This design was run with modified .lib files in place of the original ASAP7 PDK's. Gate delays, capacitances and power were changed (see the excerpt below), so these are not the results of the original ASAP7. The PDK's .lef, .gds and wire RC files are unchanged.

[config.mk]
export PLATFORM = asap7
export DESIGN_NAME = sccb_config
export DESIGN_NICKNAME = d
export VERILOG_FILES = /design/src/rtl/sccb_config.sv
export SDC_FILE = /design/constraint.sdc
export NUM_CORES = 1
export LEC_CHECK = 0
export ABC_CLOCK_PERIOD_IN_PS = 360
export BC_NLDM_LIB_FILES = /design/modified/asap7sc7p5t_AO_RVT_FF_nldm_211120.lib /design/modified/asap7sc7p5t_INVBUF_RVT_FF_nldm_220122.lib /design/modified/asap7sc7p5t_OA_RVT_FF_nldm_211120.lib /design/modified/asap7sc7p5t_SIMPLE_RVT_FF_nldm_211120.lib /design/modified/asap7sc7p5t_SEQ_RVT_FF_nldm_220123.lib
export BUFFER_PORTS_ARGS = -buffer_cell BUFx3_ASAP7_75t_R
export CAP_MARGIN = 20
export CORE_ASPECT_RATIO = 1.2
export CORE_MARGIN = 1.5
export CORE_UTILIZATION = 55
export CORNER = BC
export CTS_CLUSTER_SIZE = 20
export DETAILED_ROUTE_END_ITERATION = 8
export PLACE_DENSITY_LB_ADDON = 0.05
export RECOVER_POWER = 25
export SYNTH_ARGS = -nofsm -noshare
export SYNTH_HDL_FRONTEND = slang
export SYNTH_SLANG_ARGS = --single-unit
export TNS_END_PERCENT = 1
[constraint.sdc]
# times in ps, capacitances in fF
create_clock -name Clk -period 360 [get_ports Clk]
set_input_delay 72 -clock Clk [delete_from_list [all_inputs] [get_ports Clk]]
set_output_delay 72 -clock Clk [all_outputs]
set_load 5 [all_outputs]
[src/rtl/sccb_config.sv]
// sccb_config: camera register-configuration master.
// After a start pulse it walks an internal {addr,data} table and issues one
// SCCB 3-phase write (DEV_ID, addr, data) per entry on SIOC/SIOD.
// Optional build macro SCCB_ACK_CHECK_EN: a 1 sampled in the 9th bit of any
// phase sets the sticky ack_err flag. Without it the 9th bit is ignored and
// ack_err is tied low.
module sccb_config #(
    parameter int         CLK_HZ   = 50_000_000,
    parameter int         SCCB_HZ  = 100_000,
    parameter logic [7:0] DEV_ID   = 8'h42,
    parameter int         DELAY_MS = 10
) (
    input  logic Clk,
    input  logic rst_n,
    input  logic start,
    output logic busy,
    output logic done,
    output logic ack_err,
    output logic sioc,
    output logic siod_o,
    output logic siod_oe,
    input  logic siod_i
);

    // Quarter-bit divider length and delay-entry length in system clocks
    localparam int Q        = CLK_HZ / (4 * SCCB_HZ);
    localparam int DIV_W    = (Q > 1) ? $clog2(Q) : 1;
    localparam int WAIT_CYC = DELAY_MS * (CLK_HZ / 1000);
    localparam int WAIT_W   = (WAIT_CYC > 1) ? $clog2(WAIT_CYC) : 1;

    typedef enum logic [2:0] {
        S_IDLE, S_FETCH, S_START, S_BYTE, S_STOP, S_GAP, S_WAIT, S_DONE
    } state_t;

    state_t            state, state_next;
    logic [DIV_W-1:0]  div_cnt;
    logic [1:0]        qtr;
    logic [3:0]        bit_idx;
    logic [1:0]        phase;
    logic [WAIT_W-1:0] wait_cnt;
    logic [7:0]        idx;
    logic [15:0]       entry;
    logic [7:0]        cur_byte;
    logic [2:0]        bit_sel;
    logic              tick;
    logic              bus_active;
    logic              accept;
    logic              slot_end;
    logic              wait_end;
    logic              sioc_d;
    logic              sda_low_d;

    // Register table: {sub-address, data}; FFF0 = delay marker, FFFF = end.
    // New entries go before the terminator.
    function automatic logic [15:0] table_entry(input logic [7:0] i);
        case (i)
            8'd0:    return 16'h1280;  // COM7 soft reset
            8'd1:    return 16'hFFF0;  // let the sensor come out of reset
            8'd2:    return 16'h1204;  // RGB output
            8'd3:    return 16'h40D0;  // RGB565, full range
            8'd4:    return 16'h8C00;
            8'd5:    return 16'h3A04;
            default: return 16'hFFFF;
        endcase
    endfunction

    assign entry      = table_entry(idx);
    assign tick       = (div_cnt == DIV_W'(Q - 1));
    assign bus_active = (state == S_START) || (state == S_BYTE) ||
                        (state == S_STOP)  || (state == S_GAP);
    assign accept     = start && ((state == S_IDLE) || (state == S_DONE));
    assign slot_end   = tick && (qtr == 2'd3);
    assign wait_end   = (wait_cnt == WAIT_W'(WAIT_CYC - 1));
    assign bit_sel    = 3'd7 - bit_idx[2:0];
    assign siod_o     = 1'b0;

    always_comb begin
        case (phase)
            2'd0:    cur_byte = DEV_ID;
            2'd1:    cur_byte = entry[15:8];
            default: cur_byte = entry[7:0];
        endcase
    end

    // State register
    always_ff @(posedge Clk) begin
        if (!rst_n) state <= S_IDLE;
        else        state <= state_next;
    end

    // Next state and per-quarter bus levels (bus idle unless a state says otherwise)
    always_comb begin
        state_next = state;
        sioc_d     = 1'b1;
        sda_low_d  = 1'b0;
        case (state)
            S_IDLE: if (start) state_next = S_FETCH;
            S_FETCH: begin
                if (entry == 16'hFFFF || idx == 8'hFF) state_next = S_DONE;
                else if (entry == 16'hFFF0)            state_next = S_WAIT;
                else                                   state_next = S_START;
            end
            S_START: begin
                // q0 idle, q1 SIOD falls under high SIOC, q2 SIOC falls, q3 hold
                sda_low_d = (qtr != 2'd0);
                sioc_d    = (qtr < 2'd2);
                if (slot_end) state_next = S_BYTE;
            end
            S_BYTE: begin
                // SIOC high in q1..q2; data set in q0 while SIOC is low
                sioc_d    = (qtr == 2'd1) || (qtr == 2'd2);
                sda_low_d = (bit_idx != 4'd8) && !cur_byte[bit_sel];
                if (slot_end && bit_idx == 4'd8 && phase == 2'd2) state_next = S_STOP;
            end
            S_STOP: begin
                // q0 SIOD low/SIOC low, q1 SIOC high, q2 SIOD released (stop), q3 idle
                sioc_d    = (qtr != 2'd0);
                sda_low_d = (qtr < 2'd2);
                if (slot_end) state_next = S_GAP;
            end
            S_GAP:  if (slot_end) state_next = S_FETCH;
            S_WAIT: if (wait_end) state_next = S_FETCH;
            S_DONE: if (start) state_next = S_FETCH;
            default: state_next = S_IDLE;
        endcase
    end

    // Quarter-bit divider, bit/phase position, delay counter and table index
    always_ff @(posedge Clk) begin
        if (!rst_n) begin
            div_cnt  <= '0;
            qtr      <= 2'd0;
            bit_idx  <= 4'd0;
            phase    <= 2'd0;
            wait_cnt <= '0;
            idx      <= 8'd0;
        end else begin
            if (bus_active && !tick) div_cnt <= div_cnt + 1'b1;
            else                     div_cnt <= '0;

            if (!bus_active) qtr <= 2'd0;
            else if (tick)   qtr <= qtr + 2'd1;

            if (state != S_BYTE) begin
                bit_idx <= 4'd0;
                phase   <= 2'd0;
            end else if (slot_end) begin
                if (bit_idx == 4'd8) begin
                    bit_idx <= 4'd0;
                    phase   <= phase + 2'd1;
                end else begin
                    bit_idx <= bit_idx + 4'd1;
                end
            end

            if (state == S_WAIT && !wait_end) wait_cnt <= wait_cnt + 1'b1;
            else                              wait_cnt <= '0;

            if (accept)
                idx <= 8'd0;
            else if ((state == S_GAP && slot_end) || (state == S_WAIT && wait_end))
                idx <= (idx == 8'hFF) ? idx : idx + 8'd1;
        end
    end

    // Registered pin levels and status flags
    always_ff @(posedge Clk) begin
        if (!rst_n) begin
            sioc    <= 1'b1;
            siod_oe <= 1'b0;
            busy    <= 1'b0;
            done    <= 1'b0;
        end else begin
            sioc    <= sioc_d;
            siod_oe <= sda_low_d;
            if (accept) begin
                busy <= 1'b1;
                done <= 1'b0;
            end else if (state == S_FETCH && state_next == S_DONE) begin
                busy <= 1'b0;
                done <= 1'b1;
            end
        end
    end

`ifdef SCCB_ACK_CHECK_EN
    logic ack_sample;
    assign ack_sample = (state == S_BYTE) && tick && (qtr == 2'd2) && (bit_idx == 4'd8);

    // Sticky flag for a released (high) 9th bit; the walk carries on regardless
    always_ff @(posedge Clk) begin
        if (!rst_n)                    ack_err <= 1'b0;
        else if (accept)               ack_err <= 1'b0;
        else if (ack_sample && siod_i) ack_err <= 1'b1;
    end
`else
    // 9th bit is an SCCB don't-care in this build
    logic unused_siod_i;
    assign unused_siod_i = siod_i;
    assign ack_err       = 1'b0;
`endif

endmodule
[asap7_excerpts/config.mk]
# Excerpt of asap7/config.mk
# The design's config.mk overrides what is set with ?=.
export DONT_USE_CELLS          = *x1p*_ASAP7* *xp*_ASAP7*
export DONT_USE_CELLS          += SDF* ICG*
export IO_PLACER_H             ?= M4
export IO_PLACER_V             ?= M5
export PLACE_DENSITY ?= 0.60
export MIN_ROUTING_LAYER       ?= M2
export MIN_CLK_ROUTING_LAYER   ?= M4
export MAX_ROUTING_LAYER       ?= M7
[asap7_excerpts/tech.lef]
# Excerpt of asap7/lef/asap7_tech_1x_201209.lef
LAYER M2
  TYPE ROUTING ;
  DIRECTION HORIZONTAL ;
  WIDTH 0.018 ;
  PITCH 0.045 0.036 ;
END M2
LAYER M3
  TYPE ROUTING ;
  DIRECTION VERTICAL ;
  PITCH 0.036 ;
  WIDTH 0.018 ;
END M3
LAYER M4
  TYPE ROUTING ;
  DIRECTION HORIZONTAL ;
  PITCH 0.048 ;
  WIDTH 0.024 ;
END M4
LAYER M5
  TYPE ROUTING ;
  DIRECTION VERTICAL ;
  PITCH 0.048 ;
  WIDTH 0.024 ;
END M5
LAYER M6
  TYPE ROUTING ;
  DIRECTION HORIZONTAL ;
  PITCH 0.064 ;
  WIDTH 0.032 ;
END M6
LAYER M7
  TYPE ROUTING ;
  DIRECTION VERTICAL ;
  PITCH 0.064 ;
  WIDTH 0.032 ;
  TYPE ROUTING ;
  DIRECTION VERTICAL ;
END M7
# Excerpt of asap7/lef/asap7sc7p5t_28_R_1x_220121a.lef
SITE asap7sc7p5t
  CLASS CORE ;
  SIZE 0.054 BY 0.270 ;
END asap7sc7p5t
[asap7_excerpts/setRC.tcl]
# Excerpt of asap7/setRC.tcl
# Resistance in kohm and capacitance in fF, per um of wire. Final timing uses extracted values instead.
set_layer_rc -layer M2 -resistance 4.62311E-02 -capacitance 1.84542E-01
set_layer_rc -layer M3 -resistance 3.63251E-02 -capacitance 1.53955E-01
set_layer_rc -layer M4 -resistance 2.03083E-02 -capacitance 1.89434E-01
set_layer_rc -layer M5 -resistance 1.93005E-02 -capacitance 1.71593E-01
set_layer_rc -layer M6 -resistance 1.18619E-02 -capacitance 1.76146E-01
set_layer_rc -layer M7 -resistance 1.25311E-02 -capacitance 1.47030E-01
set_wire_rc -signal -resistance 3.23151E-02 -capacitance 1.73323E-01
set_wire_rc -clock -resistance 5.13971E-02 -capacitance 1.44549E-01
[asap7_excerpts/modified/cells.lib]
/* modified .lib (not the original values) */
/* An excerpt, not the whole library; the values are the modified ones that the flow read. Cells:
   for some kinds of gate, the type with the most total area after synthesis (run 1). It also covers
   part of the worst setup path after layout (run 1). Some of that path's arcs have their delay
   table, with only the index points near the path's slews and loads. Where several tables fit an
   arc's edges, the slowest sets its delay; tables that set no delay on this path are left out.
   Further tables are examples, with their first few index points only. Units and nominal
   conditions, the same in each file, are given once. Everything else is left out. */
/* /design/modified/asap7sc7p5t_AO_RVT_FF_nldm_211120.lib (modified) */
library (asap7sc7p5t_AO_RVT_FF_nldm_211120) {
  delay_model : table_lookup;
  capacitive_load_unit (1,ff);
  leakage_power_unit : "1pW";
  time_unit : "1ps";
  voltage_unit : "1V";
  nom_voltage : 0.77;
  lu_table_template (delay_template_7x7_x1) {
    variable_1 : input_net_transition;
    variable_2 : total_output_net_capacitance;
  }
  cell (AO21x1_ASAP7_75t_R) {
    area : 0.08748;
    leakage_power () {
      value : 54.9501;
    }
    pin (Y) {
      direction : output;
      function : "(A1 * A2) + (B)";
      timing () {
        related_pin : "A1";
        timing_sense : positive_unate;
        timing_type : combinational;
        cell_rise (delay_template_7x7_x1) {
          index_1 ("5, 10");
          index_2 ("0.72, 1.44");
          values ( \
            "7.13719, 8.45385", \
            "7.64539, 8.96419" \
          );
        }
      }
    }
    pin (A1) {
      direction : input;
      capacitance : 0.620008;
      rise_capacitance : 0.620008;
      fall_capacitance : 0.611597;
    }
    pin (A2) {
      direction : input;
      capacitance : 0.634173;
      rise_capacitance : 0.634173;
      fall_capacitance : 0.634001;
    }
    pin (B) {
      direction : input;
      capacitance : 0.634463;
      rise_capacitance : 0.626818;
      fall_capacitance : 0.634463;
    }
  }
}
/* /design/modified/asap7sc7p5t_INVBUF_RVT_FF_nldm_220122.lib (modified) */
library (asap7sc7p5t_INVBUF_RVT_FF_nldm_211120) {
  lu_table_template (delay_template_7x7_x1) {
    variable_1 : input_net_transition;
    variable_2 : total_output_net_capacitance;
  }
  cell (BUFx2_ASAP7_75t_R) {
    area : 0.0729;
    leakage_power () {
      value : 40.0102;
    }
    pin (Y) {
      direction : output;
      function : "A";
      timing () {
        related_pin : "A";
        timing_sense : positive_unate;
        timing_type : combinational;
        cell_rise (delay_template_7x7_x1) {
          index_1 ("5, 10");
          index_2 ("1.44, 2.88");
          values ( \
            "10.908, 12.8739", \
            "12.2188, 14.1796" \
          );
        }
      }
    }
    pin (A) {
      direction : input;
      capacitance : 0.605894;
      rise_capacitance : 0.605894;
      fall_capacitance : 0.605541;
    }
  }
  cell (INVx1_ASAP7_75t_R) {
    area : 0.04374;
    leakage_power () {
      value : 15.3296;
    }
    pin (Y) {
      direction : output;
      function : "!A";
      timing () {
        related_pin : "A";
        timing_sense : negative_unate;
        timing_type : combinational;
        cell_rise (delay_template_7x7_x1) {
          index_1 ("5, 10");
          index_2 ("0.72, 1.44");
          values ( \
            "3.80956, 5.2581", \
            "4.89367, 6.49158" \
          );
        }
      }
    }
    pin (A) {
      direction : input;
      capacitance : 0.711065;
      rise_capacitance : 0.711025;
      fall_capacitance : 0.711065;
    }
  }
}
/* /design/modified/asap7sc7p5t_OA_RVT_FF_nldm_211120.lib (modified) */
library (asap7sc7p5t_OA_RVT_FF_nldm_211120) {
  lu_table_template (delay_template_7x7_x1) {
    variable_1 : input_net_transition;
    variable_2 : total_output_net_capacitance;
  }
  cell (OA211x2_ASAP7_75t_R) {
    area : 0.11664;
    pin (Y) {
      direction : output;
      function : "(A1 * B * C) + (A2 * B * C)";
      timing () {
        related_pin : "B";
        timing_sense : positive_unate;
        timing_type : combinational;
        when : "(A1 * !A2 * C)";
        cell_rise (delay_template_7x7_x1) {
          index_1 ("10, 20, 40");
          index_2 ("1.44, 2.88, 5.76");
          values ( \
            "15.9636, 18.1469, 21.7788", \
            "17.5862, 19.77, 23.3988", \
            "20.1252, 22.3275, 26.0042" \
          );
        }
      }
    }
    pin (A1) {
      direction : input;
      capacitance : 0.438344;
      rise_capacitance : 0.434678;
      fall_capacitance : 0.438344;
    }
    pin (A2) {
      direction : input;
      capacitance : 0.462039;
      rise_capacitance : 0.461754;
      fall_capacitance : 0.462039;
    }
    pin (B) {
      direction : input;
      capacitance : 0.353984;
      rise_capacitance : 0.353984;
      fall_capacitance : 0.348536;
    }
    pin (C) {
      direction : input;
      capacitance : 0.362281;
      rise_capacitance : 0.362281;
      fall_capacitance : 0.355705;
    }
  }
  cell (OAI21x1_ASAP7_75t_R) {
    area : 0.11664;
    leakage_power () {
      value : 41.2086;
    }
    pin (Y) {
      direction : output;
      function : "(!A1 * !A2) + (!B)";
      timing () {
        related_pin : "A2";
        timing_sense : negative_unate;
        timing_type : combinational;
        cell_rise (delay_template_7x7_x1) {
          index_1 ("10, 20, 40");
          index_2 ("0.72, 1.44, 2.88");
          values ( \
            "6.68567, 8.13314, 10.9528", \
            "8.07295, 9.72633, 12.7747", \
            "10.0849, 12.1039, 15.6359" \
          );
        }
      }
    }
    pin (A1) {
      direction : input;
      capacitance : 1.00376;
      rise_capacitance : 1.00376;
      fall_capacitance : 0.992185;
    }
    pin (A2) {
      direction : input;
      capacitance : 0.873925;
      rise_capacitance : 0.872864;
      fall_capacitance : 0.873925;
    }
    pin (B) {
      direction : input;
      capacitance : 1.1169;
      rise_capacitance : 1.1164;
      fall_capacitance : 1.1169;
    }
  }
}
/* /design/modified/asap7sc7p5t_SIMPLE_RVT_FF_nldm_211120.lib (modified) */
library (asap7sc7p5t_SIMPLE_RVT_FF_nldm_250407) {
  lu_table_template (delay_template_7x7) {
    variable_1 : input_net_transition;
    variable_2 : total_output_net_capacitance;
  }
  power_lut_template (power_template_7x7) {
    variable_1 : input_transition_time;
    variable_2 : total_output_net_capacitance;
  }
  cell (AND3x1_ASAP7_75t_R) {
    area : 0.08748;
    cell_leakage_power : 35.4653;
    leakage_power () {
      value : 35.4653;
    }
    pin (Y) {
      direction : output;
      function : "(A * B * C)";
      timing () {
        related_pin : "A";
        timing_sense : positive_unate;
        timing_type : combinational;
        cell_rise (delay_template_7x7) {
          index_1 ("5, 10");
          index_2 ("0.72, 1.44");
          values ( \
            "12.1861, 14.1667", \
            "13.1577, 15.1272" \
          );
        }
      }
      internal_power () {
        related_pin : "C";
        rise_power (power_template_7x7) {
          index_1 ("5, 10");
          index_2 ("0.72, 1.44, 2.88");
          values ( \
            "0.275215, 0.282689, 0.291708", \
            "0.2671, 0.274493, 0.28354" \
          );
        }
      }
    }
    pin (A) {
      direction : input;
      capacitance : 0.699055;
      rise_capacitance : 0.698092;
      fall_capacitance : 0.699055;
    }
    pin (B) {
      direction : input;
      capacitance : 0.655318;
      rise_capacitance : 0.655318;
      fall_capacitance : 0.643365;
    }
    pin (C) {
      direction : input;
      capacitance : 0.690596;
      rise_capacitance : 0.690596;
      fall_capacitance : 0.677821;
    }
  }
  cell (NAND2x1_ASAP7_75t_R) {
    area : 0.08748;
    cell_leakage_power : 54.7671;
    leakage_power () {
      value : 54.7671;
    }
    pin (Y) {
      direction : output;
      function : "(!A) + (!B)";
      timing () {
        related_pin : "A";
        timing_sense : negative_unate;
        timing_type : combinational;
        cell_rise (delay_template_7x7) {
          index_1 ("5, 10");
          index_2 ("0.72, 1.44, 2.88");
          values ( \
            "4.73051, 5.95189, 8.32607", \
            "5.73033, 6.959, 9.34935" \
          );
        }
      }
      internal_power () {
        related_pin : "B";
        rise_power (power_template_7x7) {
          index_1 ("5, 10, 20");
          index_2 ("0.72, 1.44, 2.88");
          values ( \
            "0.274532, 0.300152, 0.323594", \
            "0.250389, 0.272617, 0.298472", \
            "0.241854, 0.255152, 0.272991" \
          );
        }
      }
    }
    pin (A) {
      direction : input;
      capacitance : 1.01424;
      rise_capacitance : 1.01424;
      fall_capacitance : 0.982591;
    }
    pin (B) {
      direction : input;
      capacitance : 1.01572;
      rise_capacitance : 1.0142;
      fall_capacitance : 1.01572;
    }
  }
  cell (NOR2x1_ASAP7_75t_R) {
    area : 0.08748;
    cell_leakage_power : 28.4412;
    leakage_power () {
      value : 28.4412;
    }
    pin (Y) {
      direction : output;
      function : "(!A * !B)";
      timing () {
        related_pin : "A";
        timing_sense : negative_unate;
        timing_type : combinational;
        cell_rise (delay_template_7x7) {
          index_1 ("5, 10, 20");
          index_2 ("0.72, 1.44");
          values ( \
            "4.73646, 6.05516", \
            "5.58723, 6.94802", \
            "6.68329, 8.30574" \
          );
        }
      }
    }
    pin (A) {
      direction : input;
      capacitance : 1.13302;
      rise_capacitance : 1.09486;
      fall_capacitance : 1.13302;
    }
    pin (B) {
      direction : input;
      capacitance : 1.14836;
      rise_capacitance : 1.14836;
      fall_capacitance : 1.14632;
    }
  }
  cell (OR3x1_ASAP7_75t_R) {
    area : 0.08748;
    cell_leakage_power : 33.4911;
    leakage_power () {
      value : 33.4911;
    }
    pin (Y) {
      direction : output;
      function : "(A) + (B) + (C)";
    }
    pin (A) {
      direction : input;
      capacitance : 0.529493;
      rise_capacitance : 0.529493;
      fall_capacitance : 0.528498;
    }
    pin (B) {
      direction : input;
      capacitance : 0.496681;
      rise_capacitance : 0.487183;
      fall_capacitance : 0.496681;
    }
    pin (C) {
      direction : input;
      capacitance : 0.523477;
      rise_capacitance : 0.512862;
      fall_capacitance : 0.523477;
    }
  }
  cell (OR4x1_ASAP7_75t_R) {
    area : 0.10206;
    pin (Y) {
      direction : output;
      function : "(A) + (B) + (C) + (D)";
      timing () {
        related_pin : "C";
        timing_sense : positive_unate;
        timing_type : combinational;
        cell_fall (delay_template_7x7) {
          index_1 ("10, 20, 40");
          index_2 ("2.88, 5.76");
          values ( \
            "22.0989, 27.3276", \
            "23.263, 28.4935", \
            "25.337, 30.6231" \
          );
        }
      }
    }
    pin (A) {
      direction : input;
      capacitance : 0.532113;
      rise_capacitance : 0.532113;
      fall_capacitance : 0.530858;
    }
    pin (B) {
      direction : input;
      capacitance : 0.497052;
      rise_capacitance : 0.487737;
      fall_capacitance : 0.497052;
    }
    pin (C) {
      direction : input;
      capacitance : 0.495991;
      rise_capacitance : 0.485729;
      fall_capacitance : 0.495991;
    }
    pin (D) {
      direction : input;
      capacitance : 0.510659;
      rise_capacitance : 0.499503;
      fall_capacitance : 0.510659;
    }
  }
  cell (OR5x1_ASAP7_75t_R) {
    area : 0.11664;
    pin (Y) {
      direction : output;
      function : "(A) + (B) + (C) + (D) + (E)";
      timing () {
        related_pin : "A";
        timing_sense : positive_unate;
        timing_type : combinational;
        cell_fall (delay_template_7x7) {
          index_1 ("20, 40, 80");
          index_2 ("5.76, 11.52");
          values ( \
            "29.8001, 39.5141", \
            "33.1447, 42.8981", \
            "38.1568, 48.0945" \
          );
        }
      }
      timing () {
        related_pin : "C";
        timing_sense : positive_unate;
        timing_type : combinational;
        cell_fall (delay_template_7x7) {
          index_1 ("20, 40, 80");
          index_2 ("0.72, 1.44");
          values ( \
            "21.4329, 23.5287", \
            "23.5887, 25.7205", \
            "26.8432, 29.0245" \
          );
        }
      }
    }
    pin (A) {
      direction : input;
      capacitance : 0.459545;
      rise_capacitance : 0.459545;
      fall_capacitance : 0.458003;
    }
    pin (B) {
      direction : input;
      capacitance : 0.423207;
      rise_capacitance : 0.413978;
      fall_capacitance : 0.423207;
    }
    pin (C) {
      direction : input;
      capacitance : 0.421584;
      rise_capacitance : 0.411907;
      fall_capacitance : 0.421584;
    }
    pin (D) {
      direction : input;
      capacitance : 0.421913;
      rise_capacitance : 0.411484;
      fall_capacitance : 0.421913;
    }
    pin (E) {
      direction : input;
      capacitance : 0.454936;
      rise_capacitance : 0.443843;
      fall_capacitance : 0.454936;
    }
  }
  cell (TIELOx1_ASAP7_75t_R) {
    area : 0.04374;
    cell_leakage_power : 0.523228;
    leakage_power () {
      value : 0.523228;
    }
    pin (L) {
      direction : output;
      function : "0";
    }
  }
  cell (XOR2x2_ASAP7_75t_R) {
    area : 0.16038;
    cell_leakage_power : 66.2424;
    leakage_power () {
      value : 66.2424;
    }
    pin (Y) {
      direction : output;
      function : "(A * !B) + (!A * B)";
      timing () {
        related_pin : "A";
        timing_sense : non_unate;
        timing_type : combinational;
        cell_rise (delay_template_7x7) {
          index_1 ("5, 10");
          index_2 ("1.44, 2.88");
          values ( \
            "19.9503, 22.183", \
            "21.2175, 23.4539" \
          );
        }
      }
    }
    pin (A) {
      direction : input;
      capacitance : 0.716995;
      rise_capacitance : 0.661478;
      fall_capacitance : 0.716995;
    }
    pin (B) {
      direction : input;
      capacitance : 0.778853;
      rise_capacitance : 0.778853;
      fall_capacitance : 0.774144;
    }
  }
}
/* /design/modified/asap7sc7p5t_SEQ_RVT_FF_nldm_220123.lib (modified) */
library (asap7sc7p5t_SEQ_RVT_FF_nldm_220123) {
  lu_table_template (delay_template_7x7) {
    variable_1 : input_net_transition;
    variable_2 : total_output_net_capacitance;
  }
  power_lut_template (passive_power_template_7x1) {
    variable_1 : input_transition_time;
  }
  cell (DFFHQNx1_ASAP7_75t_R) {
    area : 0.2916;
    leakage_power () {
      value : 55.7583;
    }
    pin (QN) {
      direction : output;
      function : "IQN";
      timing () {
        related_pin : "CLK";
        timing_sense : non_unate;
        timing_type : rising_edge;
        cell_fall (delay_template_7x7) {
          index_1 ("20, 40");
          index_2 ("2.88, 5.76, 11.52");
          values ( \
            "43.9727, 52.4801, 66.6816", \
            "47.7358, 56.243, 70.4345" \
          );
        }
      }
    }
    pin (CLK) {
      direction : input;
      capacitance : 0.50635;
      rise_capacitance : 0.501926;
      fall_capacitance : 0.50635;
      internal_power () {
        when : "(!D * !QN)";
        fall_power (passive_power_template_7x1) {
          index_1 ("5, 10, 20");
          values ( \
            "0.686142, 0.680603, 0.675674" \
          );
        }
      }
    }
    pin (D) {
      direction : input;
      capacitance : 0.602709;
      rise_capacitance : 0.602709;
      fall_capacitance : 0.600678;
    }
    ff (IQN,IQNN) {
      clocked_on : "CLK";
      next_state : "!D";
    }
  }
}
# results with the modified .lib
# Use of the excerpt's cells after synthesis (run 1)
# cell n total_area_um2
set synth_cell_usage {}
lappend synth_cell_usage {DFFHQNx1 49 14.288}
lappend synth_cell_usage {NAND2x1 38 3.324}
lappend synth_cell_usage {AND3x1 36 3.149}
lappend synth_cell_usage {OR3x1 25 2.187}
lappend synth_cell_usage {OAI21x1 16 1.866}
lappend synth_cell_usage {BUFx2 14 1.021}
lappend synth_cell_usage {INVx1 22 0.962}
lappend synth_cell_usage {XOR2x2 6 0.962}
lappend synth_cell_usage {OR4x1 9 0.919}
lappend synth_cell_usage {NOR2x1 10 0.875}
lappend synth_cell_usage {OA211x2 7 0.816}
lappend synth_cell_usage {OR5x1 7 0.816}
lappend synth_cell_usage {AO21x1 7 0.612}
lappend synth_cell_usage {TIELOx1 1 0.044}
lappend synth_cell_usage {{types not in the excerpt (19)} 69 7.640}
lappend synth_cell_usage {{all cells} 316 39.483}

# Slew, load and delay along the final worst setup path (run 1)
# Loads are pin plus wire capacitance. Wire resistance can move a delay away from a plain table lookup.
dict set report layout_launch {
  path_type {reg-to-reg}
  launch_clk_at_ps 35.0
}
# cell pins edges input_wire_delay_ps input_transition_ps load_fF cell_delay_ps t_out_ps
set layout_arcs {}
lappend layout_arcs {DFFHQNx1 CLK->QN rise->fall 0.0 29.2 3.55 47.6 82.6}
lappend layout_arcs {OR5x1 A->Y fall->fall 0.2 27.5 6.34 31.6 114.4}
lappend layout_arcs {OR5x1 C->Y fall->fall 0.9 27.4 0.60 21.9 137.1}
lappend layout_arcs {OA33x2 A2->Y fall->fall 0.1 7.0 6.75 28.7 165.9}
lappend layout_arcs {OR4x1 C->Y fall->fall 1.7 21.9 3.78 25.0 192.6}
lappend layout_arcs {OAI21x1 A2->Y fall->rise 0.2 17.8 0.42 7.1 199.9}
lappend layout_arcs {OA211x2 B->Y rise->rise 0.0 14.4 0.64 15.5 215.4}
dict set report layout_capture {
  arrival_time_ps 215.4
  required_ps 389.1
  setup_slack_ps 173.7
}

# results with the modified .lib
==> results_dict.tcl, run 1 <==
set metrics [dict create \
    outcome "finished, final reports clean" \
    max_stage_delay_ps 48 \
    cts_tree "done" \
    ios 10 \
    relSlewSlack 0.7513 \
    die_x_um 10.73 \
    synthesis.instances 316 \
    fin_crit_ps 186.3 \
    root_buffer "BUFx2" \
    hold_path_class "reg2reg" \
    synth_warnings 1 \
    wl_per_cell_um 1.536 \
    hold_violations 0 \
    skew_ps 4.106 \
    yosysTopAreaCell "DFFHQNx1" \
    tightest_slew_ps 79.57 \
    setup_viol 0 \
    track_usage 0.05557 \
    die_area_sq_um 131.8 \
    grt_max_degree 20 \
    fin_nets 316 \
    nFillCells 384 \
    cp-startpoint "wait_cnt[0]" \
    gp_congestion 0.5235 \
    cp.arrival_ps 215 \
    ys_top_cells_by_area "DFFHQNx1, NAND2x1, AND3x1" \
    vias 2628 \
    synth-seq-cells 49 \
    ys.flop_type "DFFHQNx1" \
    drcViolationCount 0 \
    final_cell_mix "DFFHQNx1, NAND2x1, AND3x1, OR3x1, INVx1" \
    max_cap_violations 0 \
    grt_pass1_vias 2306 \
    r2r_start "wait_cnt[0]" \
    synth_top_area_frac 0.3619 \
    cpMostUsedCell "OR5x1" \
    antenna-diode-count 0 \
    die_h_um 12.28 \
    cp_slowest_cell "DFFHQNx1" \
    grt_pass1_wl_um 988 \
    startpoint_type "flip-flop" \
    rsz0062_at_grt "no" \
    synth_area_per_cell_sq_um 0.1249 \
    ctsResizeCount 0 \
    rrSetupSlack_ps 174 \
    port_buffers 6 \
    critPathTopFamily "simple AND/OR/NAND/NOR gates" \
    area_growth_pct 4.394 \
    synth_cell_type_count 33 \
    ir_worst_vdd_v 0.002235 \
    start_util 0.5739 \
    synth_async_sr_flop_share 0 \
    max_clock_freq_ghz 5.368 \
    finalSetupTns_ps 0 \
    vias_per_cell 6.934 \
    endpoint_kind "flip-flop" \
    synthesis.area_sq_um 39.48 \
    crit_fanout 9 \
    power_w 0.0003410 \
    leakagePower_nw 12.44 \
    rows 33 \
    clock-sinks 49 \
    synth-seq-area-share 0.3619 \
    h-tree-depth 2 \
    clk_latency_ps 36 \
    slew_violations 0 \
    criticalPathCategory "reg2reg" \
    layout-drive-gt1-share 0.2396 \
    dr.pass1.iters 4 \
    postRouteAntennaNets 0 \
    first_iter_violations 68 \
    cts_max_path_buffers 2 \
    cts_setup_buffers 0 \
    clk_pin_slew_worst_paths_ps 29 \
    worst_r2r_path_depth 6 \
    crit_required_ps 389 \
    setup_ws_ps 173.7 \
    grt_overflow 0 \
    crit_end "idx[3]" \
    wirelength_um 582 \
    place_hpwl_um 423.4 \
    power_density_mw_per_mm2 8273 \
    min_period_over_period 0.5175 \
    cts_hold_buf 0 \
    numCtsBuffers 5 \
    fp.coreArea_sq_um 68.80 \
    rr_endpoint "idx[3]" \
    cp.depth 6 \
    crit_chain "OR5x1 > OR5x1 > OA33x2 > OR4x1 > OAI21x1 > OA211x2" \
    dpl_worst_slack_ps 172.8 \
    path_buf_inv 0 \
    layout_commonest_cell "DFFHQNx1" \
    final_core_util 0.5991 \
]
## layer usage
metal  routed length, um  GRT usage  vias up
M7                     0          0        -
M6                     0          0        0
M5                     7    0.01128        0
M4                    34    0.01434        9
M3                   286     0.1118      105
M2                   253     0.1321     1428
M1                     -          -     1086
## sequential cells by signal, indices dropped and copies added (netlist names)
register	flops
div_cnt	7
phase	2
qtr	2
siod_oe	1
busy	1
sioc	1
state	3
wait_cnt	19
idx	8
done	1
bit_idx	4
## cells in the mapped netlist, types with 2 or more instances
cell type	number
DFFHQNx1	49
NAND2x1	38
AND3x1	36
OR3x1	25
INVx1	22
AND2x2	20
OAI21x1	16
BUFx2	14
NOR2x1	10
OR2x2	10
OA21x2	9
OR4x1	9
AO21x1	7
OA211x2	7
OR5x1	7
XOR2x2	6
AO221x1	4
AOI21x1	4
AND4x1	3
BUFx6f	3
AO22x1	2
OR2x4	2
OR3x4	2
XNOR2x2	2
## cell families (layout without fill, tap and decap cells)
family,Yosys count,after routing,synth area share
and+or+nand+nor,165,165,0.3829
AOI/OAI and AO/OA,53,53,0.1573
DFF,49,49,0.3619
buffers and inverters,40,36,0.06425
xor gates and xnor gates,8,8,0.03250
other,1,2,0.001108
## where the power goes
group          internal (W)  switching, W
clock             0.0000503     0.0000678
combinational     0.0000115     0.0000121
sequential         0.000195    0.00000460
## layout make-up
cell class / instances / area (sq um) / share of cell area
inverter: 22 / 0.9623 / 0.02335
tie: 2 / 0.08748 / 0.002122
timing repair buffer: 6 / 0.5249 / 0.01273
clock buffer: 7 / 0.7144 / 0.01733
tap: 66 / 1.925 / 0.04669
sequential: 49 / 14.29 / 0.3467
clock inverter: 1 / 0.1021 / 0.002476
multi-input combinational: 226 / 22.61 / 0.5486
## tightest hold or removal path: cells and delay by family, from the launching register on
kind	cells	cell delay, ps
flip-flops	1	40
AND/OR/NAND/NOR	2	12
## worst min-delay path by stage
stage | end | startpoint | depth (start not counted)
after floorplan | wait_cnt[4] | wait_cnt[4] | 2
after global placement | wait_cnt[4] | wait_cnt[4] | 2
after detailed placement | wait_cnt[4] | wait_cnt[4] | 2
after CTS | wait_cnt[4] | wait_cnt[4] | 2
after global routing | wait_cnt[4] | wait_cnt[4] | 2
final | wait_cnt[4] | wait_cnt[4] | 2
## stage by stage
stage	hold slack [ps]	cell area (sq um)	cells
floorplan	36.00	39.53	317
global placement	37.15	40.40	371
detailed placement	37.26	40.40	371
CTS	38.18	41.22	379
global route	40.15	41.22	379
finish	38.03	41.22	379
Note: power is estimated with default switching activity, not from simulation.
==> inputs of run 2 (changes only) <==
ABC_AREA = 1   (was default)
ABC_CLOCK_PERIOD_IN_PS = 180   (was 360)
clock period = 180 ps   (was 360 ps; I/O delays follow)
# results with the modified .lib
==> run 2 against run 1 <==
Against the previous run:
- first-iteration DRC count is 46% lower
- area after synthesis up 18%
- sequential share of layout area down 5.8 points
- non-clock buffer count grew 5
- synthesized cell count is 23% higher
- highest routed layer unchanged
- total power increased by 100%
- routed wire length up 9.5%
- flip-flop and latch count did not move
- final cell count increased by 24%
==> results_dict.tcl, run 2 <==
set metrics [dict create \
    wirelength_um 637 \
    relSlewSlack 0.8326 \
    dr.pass1.iters 4 \
    synth-seq-area-share 0.3054 \
    max_stage_delay_ps 51 \
    crit_fanout 8 \
    stdcell_count 471 \
    vias_per_cell 6.098 \
    critPathTopFamily "simple AND/OR/NAND/NOR gates" \
    drcViolationCount 0 \
    grt_pass1_wl_um 1170 \
    area_growth_pct 5.734 \
    ctsResizeCount 0 \
    place_area_sq_um 48.86 \
    clk_pin_slew_worst_paths_ps 29 \
    ios 10 \
    dpl_worst_slack_ps 23.45 \
    layout_commonest_cell "INVx1" \
    synth_async_sr_flop_share 0 \
    synth-seq-cells 49 \
    finalSetupTns_ps 0 \
    skew_ps 4.472 \
    gp_congestion 0.5327 \
    wl_per_cell_um 1.352 \
    crit_chain "NOR2x2 > AND2x2 > NAND2x2 > NOR2x1 > AND2x4 > AOI21x1 > NOR2x2 > NAND2x1 > AOI21x1" \
    wl_m3_um 327 \
    highest_layer "M5" \
    setup_ws_ps 19.70 \
    yosysTopAreaCell "DFFHQNx1" \
    port_buffers 6 \
    endpoint_kind "flip-flop" \
    criticalPathCategory "reg2reg" \
    largest-register "wait_cnt" \
    first_iter_violations 37 \
    final_cell_mix "INVx1, NAND2x1, DFFHQNx1, NOR2x1, AOI21x1" \
    cts_max_path_buffers 2 \
    fin_nets 402 \
    design_area_sq_um 49.47 \
    postRouteAntennaNets 0 \
    vias 2872 \
    h-tree-depth 2 \
    clk_latency_ps 37 \
    cts_hold_buf 0 \
    ys.flop_type "DFFHQNx1" \
    wl_m4_um 24 \
    path_buf_inv 0 \
    min_period_over_period 0.8905 \
    layout-drive-gt1-share 0.1880 \
    root_buffer "BUFx2" \
    largestRegisters "wait_cnt (19), idx (8), div_cnt (7)" \
    die_x_um 11.42 \
    synth_cell_type_count 36 \
    hold_violations 0 \
    outcome "finished, final reports clean" \
    track_usage 0.05695 \
    numCtsBuffers 5 \
    synth_warnings 1 \
    antenna-diode-count 0 \
    final_core_util 0.6081 \
    synth.most_common_cell "INVx1" \
    startpoint_type "flip-flop" \
    synth_top_area_frac 0.3054 \
    cts_setup_buffers 0 \
    ir_worst_vdd_v 0.004969 \
    setup_viol 0 \
    dpl.cell_count 463 \
    nFillCells 467 \
    leakagePower_nw 15.92 \
    max_cap_violations 0 \
    ys_top_cells_by_area "DFFHQNx1, NAND2x1, AOI21x1" \
    cp_slowest_cell "DFFHQNx1" \
    crit_required_ps 217 \
    clock-sinks 49 \
    largest_reg_flops 19 \
    power_density_mw_per_mm2 13850 \
    cts_tree "done" \
    die_h_um 13.10 \
    fin_crit_ps 160.3 \
    rsz0062_at_grt "no" \
    die_area_sq_um 149.6 \
    place_hpwl_um 519.6 \
    synthesis.area_sq_um 46.79 \
    synth_area_per_cell_sq_um 0.1203 \
    rows 36 \
    synthesis.instances 389 \
    grt_pass1_vias 2818 \
    max_clock_freq_ghz 6.238 \
    cp.arrival_ps 197 \
    grt_max_degree 18 \
    netlist_top_cells_count "INVx1, NAND2x1, DFFHQNx1" \
    start_util 0.5751 \
    grt_overflow 0 \
    hold_path_class "in2reg" \
    wl_m2_um 275 \
    slew_violations 0 \
    fp.coreArea_sq_um 81.36 \
    tightest_slew_ps 53.55 \
]
-- run 2: routing by layer --
| metal | track usage | vias up |
|---|---|---|
| M4 | 0.01096 | 13 |
| M1 | - | 1243 |
| M6 | 0 | 0 |
| M3 | 0.1202 | 69 |
| M5 | 0.01285 | 0 |
| M2 | 0.1306 | 1547 |
| M7 | 0 | - |
-- run 2: cell type report --
type,instances,area (sq um),share of cell area
Inverter,70,3.106,0.06278
Timing Repair Buffer,11,0.9040,0.01827
Clock inverter,2,0.1895,0.003831
Tap cell,72,2.100,0.04244
Multi-Input combinational cell,259,28.20,0.5700
Clock buffer,6,0.5978,0.01208
Tie cell,2,0.08748,0.001768
Sequential cell,49,14.29,0.2888
-- run 2: cells by family after synthesis --
group | synth area share
buffers and inverters | 0.08850
flip-flops | 0.3054
other | 0.0009349
AO/OA/AOI/OAI | 0.1726
AND/OR/NAND/NOR | 0.4014
XOR/XNOR | 0.03116
-- run 2: worst paths after layout --
kind                                    from      endpoint  slack [ps]  cells after the start
worst min-delay path                   rst_n       siod_oe          14                      4
worst max register to register    div_cnt[2]        idx[4]          20                      9
worst min register to register  wait_cnt[16]  wait_cnt[16]          32                      1
worst max-delay path              div_cnt[2]        idx[4]          20                      9
-- run 2: worst register-to-register path: cells and delay by family (launching register included) --
kind	cells	stage delay, ps
flops	1	51
simple gates	7	89
compound gates	2	22
-- run 2: power by group --
group | switching (W) | internal (W) | leakage, nW
clock | 0.000142 | 0.0000919 | 0.274
sequential | 0.00000530 | 0.000390 | 2.97
combinational | 0.0000344 | 0.0000222 | 12.7
total | 0.000181 | 0.000504 | 15.9
-- run 2: stage by stage --
step / power, W / hold slack [ps]
after floorplan: 0.0004605 / 30.26
after global placement: 0.0004677 / 31.17
after detailed placement: 0.0004679 / 31.30
after CTS: 0.0006915 / 13.02
after global routing: 0.0007037 / 13.59
final: 0.0006852 / 14.28
==> inputs of run 3 (changes only) <==
ABC_CLOCK_PERIOD_IN_PS = 195   (was 180)
TNS_END_PERCENT = default   (was 1)
clock period = 195 ps   (was 180 ps; I/O delays follow)
# results with the modified .lib
==> run 3 against run 2 <==
Against the previous run:
- via count decreased by 1.9%
- final cell count fell by 0.64%
- combinational power decreased by 13%
- die area unchanged
- largest cell class unchanged
==> results_dict.tcl, run 3 (same netlist as run 2, synthesis figures left out) <==
set metrics [dict create \
    whs_endpoint "busy" \
    tightest_slew_ps 60.09 \
    slew_violations 0 \
    r2r_start "div_cnt[2]" \
    power_w 0.0006767 \
    hold_path_depth 4 \
    final_cell_mix "INVx1, NAND2x1, DFFHQNx1, NOR2x1, AOI21x1" \
    cp_slowest_cell "DFFHQNx1" \
    die_area_sq_um 149.6 \
    numCtsBuffers 5 \
    die_h_um 13.10 \
    antenna-diode-count 0 \
    relSlewSlack 0.8122 \
    p_comb_frac 0.073 \
    largest_reg_flops 19 \
    start_util 0.5751 \
    place_hpwl_um 522.8 \
    multi_input_area_sq_um 28.20 \
    layout_commonest_cell "INVx1" \
    largest-register "wait_cnt" \
    cts_max_path_buffers 2 \
    p_sw_w 0.0001755 \
    outcome "finished, final reports clean" \
    die_x_um 11.42 \
    min_period_over_period 0.8566 \
    vias 2818 \
    area_growth_pct 5.672 \
    rr_endpoint "idx[6]" \
    ios 10 \
    track_usage 0.05732 \
    largestRegisters "wait_cnt (19), idx (8), div_cnt (7)" \
    fin_nets 399 \
    hold_violations 0 \
    fin_crit_ps 167.0 \
    clk_pin_slew_worst_paths_ps 31 \
    rsz0062_at_grt "no" \
    nFillCells 481 \
    setup_viol 0 \
    grt_pass1_wl_um 1170 \
    ir_worst_vdd_v 0.005828 \
    clock-sinks 49 \
    crit_fanout 8 \
    fp.coreArea_sq_um 81.36 \
    first_iter_violations 52 \
    cts_tree "done" \
    grt_pass1_vias 2796 \
    wl_per_cell_um 1.372 \
    max_cap_violations 0 \
    cp.arrival_ps 203 \
    postRouteAntennaNets 0 \
    hold_start "start" \
    rows 36 \
    drcViolationCount 0 \
    layout-drive-gt1-share 0.1793 \
    cp.depth 9 \
    worst_r2r_path_depth 9 \
    endpoint_kind "flip-flop" \
    crit_required_ps 231 \
    hold_path_class "in2reg" \
    final-seq-area_sq_um 14.29 \
    clock_power_share 0.386 \
    gp_congestion 0.5324 \
    root_buffer "BUFx2" \
    criticalPathCategory "reg2reg" \
    max_clock_freq_ghz 5.987 \
    sw_frac_of_total 0.2594 \
    leakagePower_nw 15.84 \
    design_area_sq_um 49.44 \
    cts_setup_buffers 0 \
    hold_ws_ps 15.94 \
    clk_latency_ps 37 \
    h-tree-depth 2 \
    max_stage_delay_ps 51 \
    path_buf_inv 0 \
    vias_per_cell 6.021 \
    cts_hold_buf 0 \
    grt_max_degree 18 \
    wirelength_um 642 \
    port_buffers 6 \
    place_area_sq_um 48.60 \
    ctsResizeCount 0 \
    dr.pass1.iters 2 \
    startpoint_type "flip-flop" \
    finalSetupTns_ps 0 \
    skew_ps 4.236 \
    crit_chain "NOR2x2 > AND2x4 > NAND2x1 > NOR2x1 > AND2x4 > AOI21x1 > NOR2x2 > NAND2x1 > AOI21x1" \
    rrSetupSlack_ps 28 \
    grt_overflow 0 \
    p_seq_frac 0.541 \
    internal_power_w 0.0005011 \
    critPathTopFamily "simple AND/OR/NAND/NOR gates" \
    power_density_mw_per_mm2 13690 \
]
## run 3: layout make-up
class,instances,share of cell area
Multi-Input combinational cell,259,0.5703
Sequential cell,49,0.2890
Inverter,70,0.06281
Tap cell,72,0.04247
Clock buffer,6,0.01622
Timing Repair Buffer,8,0.01327
Clock inverter,2,0.004129
Tie cell,2,0.001769
## run 3: power groups by stage
stage,logic (W),clock network (W),registers (W)
5_1_grt,0.0000519,0.000275,0.000367
4_1_cts,0.0000499,0.000266,0.000366
3_3_place_gp,0.0000497,0,0.000380
2_1_floorplan,0.0000473,0,0.000378
6_report,0.0000494,0.000261,0.000366
3_5_place_dp,0.0000497,0,0.000380
## run 3: per-layer routing
layer  share of wire  routed length, um  GRT usage
M7                 0                  0          0
M6                 0                  0          0
M5             0.016                 10    0.01369
M4             0.036                 23    0.01174
M3              0.50                323     0.1193
M2              0.44                284     0.1320
## run 3: worst max path at each step
| stage | startpoint | end | slack (ps) |
|---|---|---|---|
| detailed placement | state[2] | wait_cnt[17] | 35 |
| CTS | state[1] | wait_cnt[18] | 35 |
| floorplan | state[1] | wait_cnt[7] | 47 |
| finish | div_cnt[2] | idx[6] | 28 |
| global route | div_cnt[2] | idx[6] | 19 |
| global placement | state[2] | wait_cnt[17] | 34 |
## run 3: worst min-delay path, stage by stage
cell	delay (ps)
BUFx3	9
INVx1	4
AO21x1	8
AOI21x1	4
## run 3: per-stage QoR
stage	worst slack, ps	std cells	utilization
floorplan	47.14	390	-
global placement	34.43	460	0.5973
detailed placement	34.86	460	0.5973
CTS	35.27	468	0.6097
global route	19.46	468	0.6077
finish	27.96	468	0.6077
